File: src/rtl/rgb_code_sequencer_pkg.sv
// Purpose: shared types and constants for the RGB decoder code sequencer.
// Latency: n/a (declarations only).
// Backpressure: n/a.
// Contents: state_e FSM encoding, CODE_W code width, CODE_LAST final code.
package rgb_seq_pkg;

  localparam int CODE_W = 4;
  localparam logic [CODE_W-1:0] CODE_LAST = 4'hF;

  typedef enum logic [1:0] {
    IDLE  = 2'd0,
    RUN   = 2'd1,
    PAUSE = 2'd2,
    DONE  = 2'd3
  } state_e;

endpackage

File: src/rtl/rgb_code_sequencer_if.sv
// Purpose: control, code and colour signals between a controller/decoder and the sequencer.
// Latency: n/a (wires only).
// Backpressure: none; control inputs are pulses/levels sampled every cycle.
// Ports: start/stop/step pulses, hold/loop_en levels, dwell; code_o out to the decoder,
//        rgb_i back from it; rgb_o to LEDs; busy/done/wrap status.
//        duty (brightness) exists only when RGB_SEQ_PWM_EN is defined.
interface rgb_seq_if #(
  parameter int DWELL_W = 16
`ifdef RGB_SEQ_PWM_EN
  , parameter int PWM_W = 4
`endif
);
  import rgb_seq_pkg::*;

  logic               start;
  logic               stop;
  logic               hold;
  logic               step;
  logic               loop_en;
  logic [DWELL_W-1:0] dwell;
  logic [CODE_W-1:0]  code_o;
  logic [2:0]         rgb_i;
`ifdef RGB_SEQ_PWM_EN
  logic [PWM_W-1:0]   duty;
`endif
  logic [2:0]         rgb_o;
  logic               busy;
  logic               done;
  logic               wrap;

  // master: the controller plus the external decoder feeding rgb_i
  modport master (
    output start, stop, hold, step, loop_en, dwell, rgb_i,
`ifdef RGB_SEQ_PWM_EN
    output duty,
`endif
    input  code_o, rgb_o, busy, done, wrap
  );

  // slave: the sequencer itself
  modport slave (
    input  start, stop, hold, step, loop_en, dwell, rgb_i,
`ifdef RGB_SEQ_PWM_EN
    input  duty,
`endif
    output code_o, rgb_o, busy, done, wrap
  );

endinterface

File: src/rtl/rgb_code_sequencer_pwm_gen.sv
// Purpose: free-running PWM counter and duty compare for LED dimming.
// Latency: pwm_on is combinational from the registered counter.
// Backpressure: none; runs every cycle.
// Ports: clk, rst_n, duty (on-cycles per 2^PWM_W period), pwm_on (high while counter < duty).
module rgb_pwm_gen #(
  parameter int PWM_W = 4
) (
  input  logic             clk,
  input  logic             rst_n,
  input  logic [PWM_W-1:0] duty,
  output logic             pwm_on
);

  logic [PWM_W-1:0] pwm_cnt;

  always_ff @(posedge clk or negedge rst_n) begin
    if (!rst_n) begin
      pwm_cnt <= '0;
    end else begin
      pwm_cnt <= pwm_cnt + 1'b1;
    end
  end

  // duty=0 never on; duty=max is on for all but one count of the period
  assign pwm_on = (pwm_cnt < duty);

endmodule

File: src/rtl/rgb_code_sequencer.sv
// Purpose: steps the 4-bit switch code through 0..15 with a programmable dwell and registers the decoder's RGB.
// Latency: all outputs registered; rgb_o trails code_o by one cycle.
// Backpressure: none; hold freezes the sweep, step advances one code while paused.
// Ports: clk, rst_n (async active-low), bus (rgb_seq_if.slave).
// Option: RGB_SEQ_PWM_EN adds the duty input and PWM dimming of rgb_o via rgb_pwm_gen.
module rgb_code_sequencer #(
  parameter int DWELL_W = 16
`ifdef RGB_SEQ_PWM_EN
  , parameter int PWM_W = 4
`endif
) (
  input  logic     clk,
  input  logic     rst_n,
  rgb_seq_if.slave bus
);
  import rgb_seq_pkg::*;

  state_e             state;
  logic [CODE_W-1:0]  code_q;
  logic [DWELL_W-1:0] cnt;
  logic [DWELL_W-1:0] dwell_q;
  logic               busy_q;
  logic               done_q;
  logic               wrap_q;
  logic [2:0]         rgb_q;
  logic [2:0]         rgb_src;
  logic               to_idle;

`ifdef RGB_SEQ_PWM_EN
  logic pwm_on;

  rgb_pwm_gen #(.PWM_W(PWM_W)) u_pwm (
    .clk    (clk),
    .rst_n  (rst_n),
    .duty   (bus.duty),
    .pwm_on (pwm_on)
  );

  assign rgb_src = bus.rgb_i & {3{pwm_on}};
`else
  assign rgb_src = bus.rgb_i;
`endif

  // Blank the LEDs on the same edge that lands (or stays) in IDLE.
  assign to_idle = bus.stop || ((state == IDLE) && !bus.start);

  always_ff @(posedge clk or negedge rst_n) begin
    if (!rst_n) begin
      state   <= IDLE;
      code_q  <= '0;
      cnt     <= '0;
      dwell_q <= '0;
      busy_q  <= 1'b0;
      done_q  <= 1'b0;
      wrap_q  <= 1'b0;
      rgb_q   <= 3'b000;
    end else begin
      done_q <= 1'b0;
      wrap_q <= 1'b0;
      rgb_q  <= to_idle ? 3'b000 : rgb_src;

      if (bus.stop) begin
        state  <= IDLE;
        code_q <= '0;
        cnt    <= '0;
        busy_q <= 1'b0;
      end else begin
        case (state)
          IDLE, DONE: begin
            if (bus.start) begin
              state   <= RUN;
              code_q  <= '0;
              cnt     <= '0;
              dwell_q <= bus.dwell;
              busy_q  <= 1'b1;
            end
          end
          RUN: begin
            // hold wins over a terminal count in the same cycle
            if (bus.hold) begin
              state <= PAUSE;
            end else if (cnt == dwell_q) begin
              cnt <= '0;
              if (code_q == CODE_LAST) begin
                if (bus.loop_en) begin
                  code_q <= '0;
                  wrap_q <= 1'b1;
                end else begin
                  state  <= DONE;
                  busy_q <= 1'b0;
                  done_q <= 1'b1;
                end
              end else begin
                code_q <= code_q + 1'b1;
              end
            end else begin
              cnt <= cnt + 1'b1;
            end
          end
          PAUSE: begin
            // counter keeps its frozen value on resume
            if (!bus.hold) begin
              state <= RUN;
            end else if (bus.step) begin
              code_q <= code_q + 1'b1;
              cnt    <= '0;
              if (code_q == CODE_LAST) wrap_q <= 1'b1;
            end
          end
          default: begin
            state  <= IDLE;
            busy_q <= 1'b0;
          end
        endcase
      end
    end
  end

  assign bus.code_o = code_q;
  assign bus.rgb_o  = rgb_q;
  assign bus.busy   = busy_q;
  assign bus.done   = done_q;
  assign bus.wrap   = wrap_q;

endmodule

File: src/flat_wrapper.sv
// flat-port wrapper written by rule: the top's interface ports become plain ports
module rgb_code_sequencer_flat import rgb_seq_pkg::*;
#(
  parameter int DWELL_W = 16

)
  (clk, rst_n, bus_start, bus_stop, bus_hold, bus_step, bus_loop_en, bus_dwell, bus_rgb_i, bus_code_o, bus_rgb_o, bus_busy, bus_done, bus_wrap);
  rgb_seq_if #(.DWELL_W(DWELL_W)) bus_i ();
  input  logic clk;
  input  logic rst_n;
  input wire logic [$bits(bus_i.start)-1:0] bus_start;
  input wire logic [$bits(bus_i.stop)-1:0] bus_stop;
  input wire logic [$bits(bus_i.hold)-1:0] bus_hold;
  input wire logic [$bits(bus_i.step)-1:0] bus_step;
  input wire logic [$bits(bus_i.loop_en)-1:0] bus_loop_en;
  input wire logic [$bits(bus_i.dwell)-1:0] bus_dwell;
  input wire logic [$bits(bus_i.rgb_i)-1:0] bus_rgb_i;
  output wire logic [$bits(bus_i.code_o)-1:0] bus_code_o;
  output wire logic [$bits(bus_i.rgb_o)-1:0] bus_rgb_o;
  output wire logic [$bits(bus_i.busy)-1:0] bus_busy;
  output wire logic [$bits(bus_i.done)-1:0] bus_done;
  output wire logic [$bits(bus_i.wrap)-1:0] bus_wrap;
  assign bus_i.start = bus_start;
  assign bus_i.stop = bus_stop;
  assign bus_i.hold = bus_hold;
  assign bus_i.step = bus_step;
  assign bus_i.loop_en = bus_loop_en;
  assign bus_i.dwell = bus_dwell;
  assign bus_i.rgb_i = bus_rgb_i;
  assign bus_code_o = bus_i.code_o;
  assign bus_rgb_o = bus_i.rgb_o;
  assign bus_busy = bus_i.busy;
  assign bus_done = bus_i.done;
  assign bus_wrap = bus_i.wrap;
  rgb_code_sequencer #(.DWELL_W(DWELL_W)) u_core (.clk(clk), .rst_n(rst_n), .bus(bus_i));
endmodule
File: config.mk
export PLATFORM = asap7
export DESIGN_NAME = rgb_code_sequencer_flat
export DESIGN_NICKNAME = d
export VERILOG_FILES = /design/src/rtl/rgb_code_sequencer_pkg.sv /design/src/rtl/rgb_code_sequencer_if.sv /design/src/rtl/rgb_code_sequencer_pwm_gen.sv /design/src/rtl/rgb_code_sequencer.sv /design/src/flat_wrapper.sv
export SDC_FILE = /design/constraint.sdc
export NUM_CORES = 1
export LEC_CHECK = 0
export BUFFER_PORTS_ARGS = -buffer_cell BUFx2_ASAP7_75t_R
export CAP_MARGIN = 20
export CORE_ASPECT_RATIO = 1.5
export CORE_MARGIN = 1
export CORE_UTILIZATION = 25
export CORNER = BC
export CTS_BUF_LIST = BUFx16f_ASAP7_75t_R
export CTS_CLUSTER_SIZE = 25
export DETAILED_ROUTE_END_ITERATION = 16
export HOLD_SLACK_MARGIN = 10.0
export PLACE_DENSITY = 0.5
export SYNTH_ARGS = -nofsm -noshare
export SYNTH_HDL_FRONTEND = slang
export SYNTH_SLANG_ARGS = --single-unit
File: constraint.sdc
# times in ps, capacitances in fF
create_clock -name clk -period 550 [get_ports clk]
set_input_delay 27.5 -clock clk [delete_from_list [all_inputs] [get_ports clk]]
set_output_delay 27.5 -clock clk [all_outputs]
set_load 1 [all_outputs]
==> results of run 1 <==
[cell usage in the layout (no fill, tap or decap), types with 5 or more instances in the layout]
| cell type | netlist | routed |
|---|---|---|
| AND2x2 | 5 | 5 |
| TIEHIx1 | 1 | 44 |
| BUFx2 | 8 | 53 |
| AND3x1 | 8 | 8 |
| OR4x1 | 8 | 8 |
| OA211x2 | 16 | 16 |
| AO21x1 | 18 | 18 |
| OR3x1 | 22 | 22 |
| INVx1 | 25 | 25 |
| NOR2x1 | 25 | 25 |
| AND5x1 | 5 | 5 |
| OR5x1 | 9 | 9 |
| NAND2x1 | 6 | 6 |
| XOR2x2 | 15 | 15 |
| OAI21x1 | 5 | 5 |
| OA21x2 | 6 | 6 |
| BUFx16f | 0 | 5 |
| AO31x2 | 7 | 7 |
| DFFASRHQNx1 | 44 | 44 |
[worst register-to-register path, stage delays in order (launching register included)]
cell	delay [ps]
DFFASRHQNx1	57
INVx1	42
OA211x2	36
AOI221x1	56
XNOR2x2	38
OA21x2	16
[state kept, by name, summed over array words and instances, names as in the netlist]
register,flops
u_core.bus.busy,1
u_core.bus.code_o,4
u_core.bus.done,1
u_core.bus.rgb_o,3
u_core.bus.wrap,1
u_core.cnt,16
u_core.dwell_q,16
u_core.state,2
[power groups by stage]
stage | registers [W] | logic (W) | clock network, W
2_1_floorplan | 0.000110 | 0.0000612 | 0
3_3_place_gp | 0.000112 | 0.0000694 | 0
3_5_place_dp | 0.000112 | 0.0000696 | 0
4_1_cts | 0.000111 | 0.0000728 | 0.000136
5_1_grt | 0.000112 | 0.0000762 | 0.000139
6_report | 0.000111 | 0.0000727 | 0.000133
[metrics by stage]
step | cell area [sq um] | setup WS [ps] | total power (W) | utilization [%]
after floorplan | 42.12 | 338.8 | 0.0001709 | -
after global routing | 49.51 | 281.9 | 0.0003265 | 31.19
after detailed placement | 46.42 | 292.9 | 0.0001820 | 29.25
final | 49.51 | 291.4 | 0.0003165 | 31.19
after CTS | 49.51 | 292.4 | 0.0003195 | 31.19
after global placement | 46.42 | 295.9 | 0.0001816 | 29.25
[worst max path at each step]
stage	cells past startpoint	from	end	slack, ps
after floorplan	7	u_core.cnt[0]$_DFFE_PN0P_	u_core.cnt[11]$_DFFE_PN0P_	339
after CTS	5	u_core.state[1]$_DFFE_PN0P_	u_core.cnt[3]$_DFFE_PN0P_	292
after detailed placement	5	u_core.state[1]$_DFFE_PN0P_	u_core.cnt[3]$_DFFE_PN0P_	293
after global routing	5	u_core.state[1]$_DFFE_PN0P_	u_core.cnt[3]$_DFFE_PN0P_	282
final	5	u_core.state[1]$_DFFE_PN0P_	u_core.cnt[3]$_DFFE_PN0P_	291
after global placement	5	u_core.state[1]$_DFFE_PN0P_	u_core.cnt[3]$_DFFE_PN0P_	296
[layout make-up]
cell class / instances / area, sq um
Inverter: 27 / 1.268
Timing Repair Buffer: 53 / 3.864
Clock inverter: 3 / 0.1750
Tap cell: 114 / 3.324
Fill cell: 770 / 109.2
Tie cell: 44 / 1.925
Clock buffer: 5 / 1.604
Sequential cell: 44 / 16.68
Multi-Input combinational cell: 181 / 20.67
[routing by layer]
metal,global-route usage [%],vias up
M1,-,1100
M7,0,-
M2,9.634,1623
M4,1.098,26
M5,1.587,0
M6,0,0
M3,11.42,117
[cells by family (layout without fill, tap and decap cells)]
| group | count (synthesis) | count (layout) |
|---|---|---|
| other | 1 | 44 |
| xor gates and xnor gates | 18 | 18 |
| DFF | 44 | 44 |
| buffers and inverters | 42 | 88 |
| AOI/OAI and AO/OA | 68 | 68 |
| and+or+nand+nor | 95 | 95 |
==> results.toml, run 1 <==
[global_routing]
track_usage_pct = 4.934
grt_pass1_wl_um = 1367
grt-ovfl-total = 0
grt_pass1_vias = 2840
grt_start_max_net_pins = 45

[flow_run]
maxCapViolations = 0

[floorplan]
die_h_um = 17.54
ios = 36
core_sq_um = 158.7
start_util_pct = 25.35
rows = 57
die_w_um = 12.36
die_area_sq_um = 216.7

[yosys]
synthTopCellsByArea = "DFFASRHQNx1 (41%), XOR2x2 (6.0%), NOR2x1 (5.4%)"
synth_warnings = 1
netlist_instances = 268
synthSimpleGateAreaFrac_pct = 22.28
synth_xor_area_share_pct = 7.210
synthesis.area_sq_um = 40.24
yosysMostFrequentCell = "DFFASRHQNx1"
synth_comb_area_leader = "simple AND/OR/NAND/NOR gates"
synth_common_cells = "DFFASRHQNx1 (44), INVx1 (25), NOR2x1 (25), OR3x1 (22), AO21x1 (18)"
synth_top_area_share_pct = 41.45
ys_seq_area_share_pct = 41.45
synth_top_area_cell = "DFFASRHQNx1"
synth-main-ff-cell = "DFFASRHQNx1"
synthAdderAreaFrac_pct = 0
async_reset_ff_share_pct = 100.0
ys_types = 36
synth-compound-area-share_pct = 21.88
ys_ff_latch = 44
syn_avg_cell_area_sq_um = 0.1502

[route]
wl_m2_um = 300
wl_per_cell_um = 1.788
wl_m3_um = 471
highest_layer = "M5"
wl_um = 842
viasPerCell = 6.085
drtPass1Iterations = 3
drc = 0
wl_m4_um = 43
ant_nets = 0
initialDrtViolationCount = 80
num_vias = 2866

[sta]
fin_hold_ws_ps = 11.87
min_period_over_period_pct = 47.01
max_freq_mhz = 3868
fin_setup_tns_ps = 0
slew_headroom_pct = 34.27
maxSlewViolCount = 0
min_period_ps = 258.6
setup_viol = 0
tightest_slew_ps = 210.3
rsz0062_at_grt = "false"
skew_ps = 1.997
hold_violations = 0

[worst_hold_path]
min_path_type = "input port to register"
hold_start = "bus_stop"
hold_depth = 2
worst_hold_path.endpoint = "u_core.state[1]$_DFFE_PN0P_"

[placed_design]
post-dp-hpwl_um = 626.5
portBuffers = 35
routabilityCongestion = 0.5193
place_inst = 445

[run_status]
status = "finished clean"

[power]
p_int_w = 0.0002232
max-vdd-ir-drop_v = 0.002008
seqPwrFrac_pct = 35.0
powerDensity_nw_per_um2 = 6392
power.switching_w = 0.00009324
p_leak_nw = 23.11
comb_power_share_pct = 23.0
p_sw_share_pct = 29.46
p_clk_share_pct = 42.0

[clock_tree]
clock_path_buffers = 2
cts_tree = "done"
cts_sinks = 44
numCtsBuffers = 5
htreeDepth = 2
clk_pin_slew_ps = 9
ctsHoldBuffers = 18
cts-root-buf = "BUFx16f"
ctsResizeCount = 0
clk_latency_ps = 32
cts_setup_buffers = 0

[setup_path]
start_kind = "register"
r2r_start = "u_core.state[1]$_DFFE_PN0P_"
crit_buf_inv = 1
r2r_cells = 5
crit_fanout = 12
crit_required_ps = 569
cp_slowest_cell = "DFFASRHQNx1"
path_cells = "INVx1 -> OA211x2 -> AOI221x1 -> XNOR2x2 -> OA21x2"
critPathKind = "register to register"
reg2reg_slack_ps = 291
regToRegEndpoint = "u_core.cnt[3]$_DFFE_PN0P_"
critPathCaptureType = "register"
path_delay_family = "compound AO/OA/AOI/OAI gates"
cpPeakStageDelay_ps = 57
worstPathArrival_ps = 277

[final_layout]
final_layout_size_suffix_gt1_share_pct = 33.61
fin_cells = 471
area_delta_synth_final_pct = 23.04
diodes = 0
nets = 382
Power figures use the tool's default switching activity.
==> run 2, diff against run 1 <==
--- a/config.mk
+++ b/config.mk
@@ -5,6 +5,7 @@
 export SDC_FILE = /design/constraint.sdc
 export NUM_CORES = 1
 export LEC_CHECK = 0
+export ABC_AREA = 1
 export BUFFER_PORTS_ARGS = -buffer_cell BUFx2_ASAP7_75t_R
 export CAP_MARGIN = 20
 export CORE_ASPECT_RATIO = 1.5
@@ -15,7 +16,7 @@
 export CTS_CLUSTER_SIZE = 25
 export DETAILED_ROUTE_END_ITERATION = 16
 export HOLD_SLACK_MARGIN = 10.0
-export PLACE_DENSITY = 0.5
+export PLACE_DENSITY = 0.51
 export SYNTH_ARGS = -nofsm -noshare
 export SYNTH_HDL_FRONTEND = slang
 export SYNTH_SLANG_ARGS = --single-unit
==> constraint.sdc (replaced) <==
# times in ps, capacitances in fF
create_clock -name clk -period 207 [get_ports clk]
set_input_delay 10.35 -clock clk [delete_from_list [all_inputs] [get_ports clk]]
set_output_delay 10.35 -clock clk [all_outputs]
set_load 1 [all_outputs]
==> results.toml, run 2 <==
[sta]
min_period_ps = 203.8
min_period_over_period_pct = 98.47
slew_headroom_pct = 51.76
hold_violations = 0
maxSlewViolCount = 0
setup_viol = 0
rsz0062_at_grt = "true"
max_freq_mhz = 4906
layout_setup_ws_ps = 3.162
skew_ps = 4.317
tightest_slew_ps = 154.4
fin_hold_ws_ps = 12.07

[route]
ant_nets = 0
num_vias = 3167
viasPerCell = 5.192
wl_um = 917
wl_per_cell_um = 1.503
drtPass1Iterations = 3
initialDrtViolationCount = 59
drc = 0

[yosys]
async_reset_ff_share_pct = 100.0
synth_xor_area_share_pct = 12.50
synthesis.area_sq_um = 44.89
ys_ff_latch = 44
yosysMostFrequentCell = "NAND2x1"
ys_types = 29
synth_top_area_share_pct = 37.15
netlist_instances = 331
synthAdderAreaFrac_pct = 0
ys_seq_area_share_pct = 37.15
synth_comb_area_leader = "simple AND/OR/NAND/NOR gates"
synth_common_cells = "NAND2x1 (54), INVx1 (46), DFFASRHQNx1 (44), NOR2x1 (40), XOR2x2 (19)"
synth_warnings = 1
synth-main-ff-cell = "DFFASRHQNx1"
synthSimpleGateAreaFrac_pct = 30.98
synthTopCellsByArea = "DFFASRHQNx1 (37%), NAND2x1 (11%), NOR2x1 (7.8%)"
synth-compound-area-share_pct = 12.67
synth_top_area_cell = "DFFASRHQNx1"
syn_avg_cell_area_sq_um = 0.1356

[placed_design]
routabilityCongestion = 0.5264
place_inst = 554
post-dp-hpwl_um = 721.7
dpl_cell_area_sq_um = 55.27
dp_slack_ps = -2.098
portBuffers = 35

[setup_path]
crit_required_ps = 224
path_cells = "BUFx6f -> INVx6 -> NOR2x2 -> NAND2x2 -> OAI21x1 -> NOR2x2 -> BUFx6f -> OAI21x1 -> BUFx6f -> OAI21x1 -> NAND2x2"
cpPeakStageDelay_ps = 42
crit_fanout = 7
start_kind = "register"
critPathCaptureType = "register"
cp_slowest_cell = "DFFASRHQNx1"
critPathKind = "register to register"
crit_buf_inv = 4
path_delay_family = "buffers and inverters"
worstPathArrival_ps = 221

[final_layout]
final_layout_size_suffix_gt1_share_pct = 40.61
mostFrequentLayoutCell = "BUFx2"
mostFrequentLayoutCells = "BUFx2 (79), NAND2x1 (54), INVx1 (46)"
nets = 515
final_cell_area_sq_um = 60.84
n_fill_cell = 889
fin_cells = 610
area_delta_synth_final_pct = 35.53
diodes = 0

[floorplan]
rows = 60
core_sq_um = 176.7
ios = 36
die_area_sq_um = 238.3
start_util_pct = 25.40
die_w_um = 12.94
die_h_um = 18.41

[clock_tree]
cts-root-buf = "BUFx16f"
numCtsBuffers = 5
clk_latency_ps = 34
cts_tree = "done"
clock_path_buffers = 2
clk_pin_slew_ps = 10
cts_sinks = 44
htreeDepth = 2

[power]
powerDensity_nw_per_um2 = 18690
power_w = 0.001137
max-vdd-ir-drop_v = 0.005462
p_leak_nw = 33.83

[flow_run]
maxCapViolations = 0

[global_routing]
grt-ovfl-total = 0
track_usage_pct = 4.931
grt_pass1_wl_um = 1496
grt_start_max_net_pins = 45
grt_pass1_vias = 3273

[worst_hold_path]
min_path_type = "input port to register"

[run_status]
status = "finished clean"
-- run 2: changes by cell type in the layout (fill, tap and decap cells not counted), sizes merged, moves of 14 or more --
cell | before | now
INV | 30 | 52
OA211 | 16 | 0
XNOR2 | 2 | 16
NOR2 | 25 | 42
OR3 | 22 | 1
NAND2 | 6 | 60
BUF | 58 | 121
-- run 2: cell type report --
| cell class | count | area (sq um) | area share (%) |
|---|---|---|---|
| clock buffer | 5 | 1.604 | 2.636 |
| tap | 120 | 3.499 | 5.751 |
| timing repair buffer | 116 | 9.287 | 15.26 |
| clock inverter | 3 | 0.1750 | 0.2876 |
| tie | 44 | 1.925 | 3.163 |
| sequential | 44 | 16.68 | 27.41 |
| inverter | 49 | 2.318 | 3.810 |
| multi-input combinational | 229 | 25.35 | 41.67 |
-- run 2: final timing paths --
path,from,to,slack (ps),cells past startpoint
max,u_core.state[1]$_DFFE_PN0P_,u_core.bus.code_o[3]$_DFFE_PN0P_,3,11
min,bus_step,u_core.bus.wrap$_DFF_PN0_,12,5
max reg2reg,u_core.state[1]$_DFFE_PN0P_,u_core.bus.code_o[3]$_DFFE_PN0P_,3,11
min reg2reg,u_core.bus.busy$_DFFE_PN0P_,u_core.bus.busy$_DFFE_PN0P_,40,1
max in group asynchronous,rst_n,u_core.dwell_q[2]$_DFFE_PN0P_,161,2
min in group asynchronous,rst_n,u_core.bus.rgb_o[2]$_DFF_PN0_,19,2
-- run 2: logic make-up after synthesis --
kind of cell / after synthesis
xor+xnor: 35
compound gates: 50
flops: 44
simple gates: 144
other cells: 1
buf+inv: 57
-- run 2: routing by layer --
layer  routed length, um  vias to the layer above  part of all wire, %  global-route usage [%]
M1                     -                     1302                    -                       -
M3                   545                       86                   59                   12.06
M7                     0                        -                    0                       0
M5                    35                        0                  3.8                   1.608
M2                   301                     1745                   33                   8.803
M4                    35                       34                  3.8                   1.096
M6                     0                        0                    0                       0
-- run 2: what timing repair did --
item / 4_1_cts / 5_1_grt
resized for setup: 1 / 3
gates cloned: 0 / 0
setup buffers: 2 / 2
pin swaps: 1 / 9
endpoints found under the setup margin: 12 / 13
hold endpoints to repair: 21 / 0
hold buffers: 44 / 0
-- run 2: worst reg2reg max path, delay by kind of cell (launching register included) --
kind	cells	stage delay [ps]
and+or+nand+nor	4	46
AOI/OAI and AO/OA	3	38
DFF	1	42
buffers and inverters	4	63
-- run 2: report_power, final --
part / switching (W) / total [W] / internal [W]
Combinational: 0.000183 / 0.000424 / 0.000242
Clock: 0.000135 / 0.000360 / 0.000225
Sequential: 0.0000558 / 0.000353 / 0.000297
-- run 2: metrics by stage --
stage	TNS, ps	utilization [%]
after floorplan	-272.4	-
after global placement	-1.554	31.28
after detailed placement	-6.425	31.28
after CTS	0	34.24
after global routing	-18.37	34.43
final	0	34.43
==> run 3, diff against run 2 <==
--- a/config.mk
+++ b/config.mk
@@ -6,7 +6,6 @@
 export NUM_CORES = 1
 export LEC_CHECK = 0
 export ABC_AREA = 1
-export BUFFER_PORTS_ARGS = -buffer_cell BUFx2_ASAP7_75t_R
 export CAP_MARGIN = 20
 export CORE_ASPECT_RATIO = 1.5
 export CORE_MARGIN = 1
@@ -15,8 +14,9 @@
 export CTS_BUF_LIST = BUFx16f_ASAP7_75t_R
 export CTS_CLUSTER_SIZE = 25
 export DETAILED_ROUTE_END_ITERATION = 16
+export DONT_BUFFER_PORTS = 1
 export HOLD_SLACK_MARGIN = 10.0
-export PLACE_DENSITY = 0.51
+export PLACE_DENSITY = 0.48
 export SYNTH_ARGS = -nofsm -noshare
 export SYNTH_HDL_FRONTEND = slang
 export SYNTH_SLANG_ARGS = --single-unit
==> constraint.sdc (replaced) <==
# times in ps, capacitances in fF
create_clock -name clk -period 190 [get_ports clk]
set_input_delay 9.5 -clock clk [delete_from_list [all_inputs] [get_ports clk]]
set_output_delay 9.5 -clock clk [all_outputs]
set_load 1 [all_outputs]
==> results.toml, run 3 (same netlist as run 2, synthesis figures left out) <==
[floorplan]
rows = 60
die_h_um = 18.41
ios = 36
die_w_um = 12.94
start_util_pct = 25.40
die_area_sq_um = 238.3
core_sq_um = 176.7

[sta]
maxSlewViolCount = 0
setup_viol = 32
layout_setup_ws_ps = -9.666
min_period_over_period_pct = 105.1
slew_headroom_pct = 52.17
rsz0062_at_grt = "true"
skew_ps = 2.976
tightest_slew_ps = 153.1
min_period_ps = 199.7
max_freq_mhz = 5008
hold_violations = 0

[clock_tree]
cts_sinks = 44
clock_path_buffers = 2
clk_pin_slew_ps = 9
numCtsBuffers = 5
clk_latency_ps = 33
cts_tree = "done"
htreeDepth = 2
cts-root-buf = "BUFx16f"

[worst_hold_path]
min_path_type = "input port to register"

[route]
drtPass1Iterations = 3
wl_per_cell_um = 1.575
viasPerCell = 5.200
ant_nets = 0
drc = 0
initialDrtViolationCount = 48
wl_um = 1000
num_vias = 3302

[setup_path]
crit_required_ps = 208
cp-endpoint = "u_core.dwell_q[10]$_DFFE_PN0P_"
critPathKind = "register to register"
cpPeakStageDelay_ps = 47
path_cells = "BUFx6f -> INVx5 -> NOR2x2 -> OR4x2 -> BUFx6f -> NAND2x1 -> OA21x2 -> BUFx2"
cp_slowest_cell = "OR4x2"
crit_fanout = 5
r2r_cells = 8
cp_common_cell = "BUFx6f"
r2r_start = "u_core.state[1]$_DFFE_PN0P_"
start_kind = "register"
critPathCaptureType = "register"
regToRegEndpoint = "u_core.dwell_q[10]$_DFFE_PN0P_"
reg2reg_slack_ps = -10
worstPathArrival_ps = 218
crit_start = "u_core.state[1]$_DFFE_PN0P_"

[global_routing]
grt_pass1_wl_um = 1550
grt-ovfl-total = 0
grt_pass1_vias = 3402
grt_start_max_net_pins = 45
track_usage_pct = 5.154

[power]
power_w = 0.001336
powerDensity_nw_per_um2 = 20690
p_leak_nw = 38.50
max-vdd-ir-drop_v = 0.006981

[final_layout]
diodes = 0
final_cell_area_sq_um = 64.60
area_delta_synth_final_pct = 43.91
mostFrequentLayoutCell = "BUFx2"
mostFrequentLayoutCells = "BUFx2 (67), BUFx3 (63), INVx1 (45)"
fin_cells = 635
n_fill_cell = 904
final_util_pct = 36.56
final_layout_size_suffix_gt1_share_pct = 46.60
nets = 541

[placed_design]
place_inst = 544
dp_slack_ps = -18.80
routabilityCongestion = 0.5378
dpl_cell_area_sq_um = 54.97
post-dp-hpwl_um = 733.8
portBuffers = 0

[run_status]
status = "complete, but fails checks"
violations = "negative setup slack"

[flow_run]
maxCapViolations = 0
[run 3: cell count changes in the layout (fill, tap and decap cells not counted), moves of 5 or more]
cell / delta
BUFx3: +31
BUFx2: -12
NAND2x1: -12
NAND2x2: +12
BUFx6f: +5
[run 3: final cells by class]
class                   count  area (sq um)  share of cell area [%]
multi-input cells         229         26.24                   40.62
flip-flops and latches     44         16.68                   25.82
clock buffers               5         1.604                   2.483
repair buffers            142         12.23                   18.93
well taps                 120         3.499                   5.416
clock inverters             2        0.1021                  0.1580
tie cells                  44         1.925                   2.979
inverters                  49         2.318                   3.588
[run 3: layer usage]
metal,track usage (%),wire [um],vias to the layer above,part of all wire (%)
M7,0,0,-,0
M6,0,0,0,0
M5,2.261,49,0,4.9
M4,0.8765,32,35,3.2
M3,13.20,617,91,62
M2,8.178,301,1824,30
M1,-,-,1352,-
[run 3: how the worst min path moves through the flow]
| stage | from | endpoint | cells past startpoint |
|---|---|---|---|
| CTS | bus_rgb_i[0] | u_core.bus.rgb_o[0]$_DFF_PN0_ | 5 |
| global placement | rst_n | u_core.dwell_q[3]$_DFFE_PN0P_ | 0 |
| finish | bus_loop_en | u_core.bus.wrap$_DFF_PN0_ | 5 |
| global route | bus_rgb_i[1] | u_core.bus.rgb_o[1]$_DFF_PN0_ | 5 |
| floorplan | rst_n | u_core.bus.busy$_DFFE_PN0P_ | 0 |
| detailed placement | rst_n | u_core.dwell_q[2]$_DFFE_PN0P_ | 0 |
[run 3: worst max-delay path, delay by kind of cell, from the launching register on]
family | cells | cell delay [ps]
simple gates | 3 | 66
flops | 1 | 41
compound gates | 1 | 16
buf+inv | 4 | 60
[run 3: through the flow]
stage          hold WS, ps  TNS, ps
2_1_floorplan       -7.404   -591.0
3_3_place_gp        -4.365   -237.2
6_report             11.19   -127.9
4_1_cts              10.29   -69.63
3_5_place_dp        -5.941   -231.4
5_1_grt              11.06   -372.9
[run 3: power by group]
part | internal, W | switching (W)
sequential | 0.000325 | 0.0000544
combinational | 0.000338 | 0.000237
clock | 0.000242 | 0.000140
[run 3: what timing repair did]
item,CTS,global route
setup buffers,9,6
gates cloned,0,3
pin swaps,13,13
gates resized for setup,10,19
setup endpoints to repair,22,40
hold endpoints to repair,68,3
hold buffers,67,3
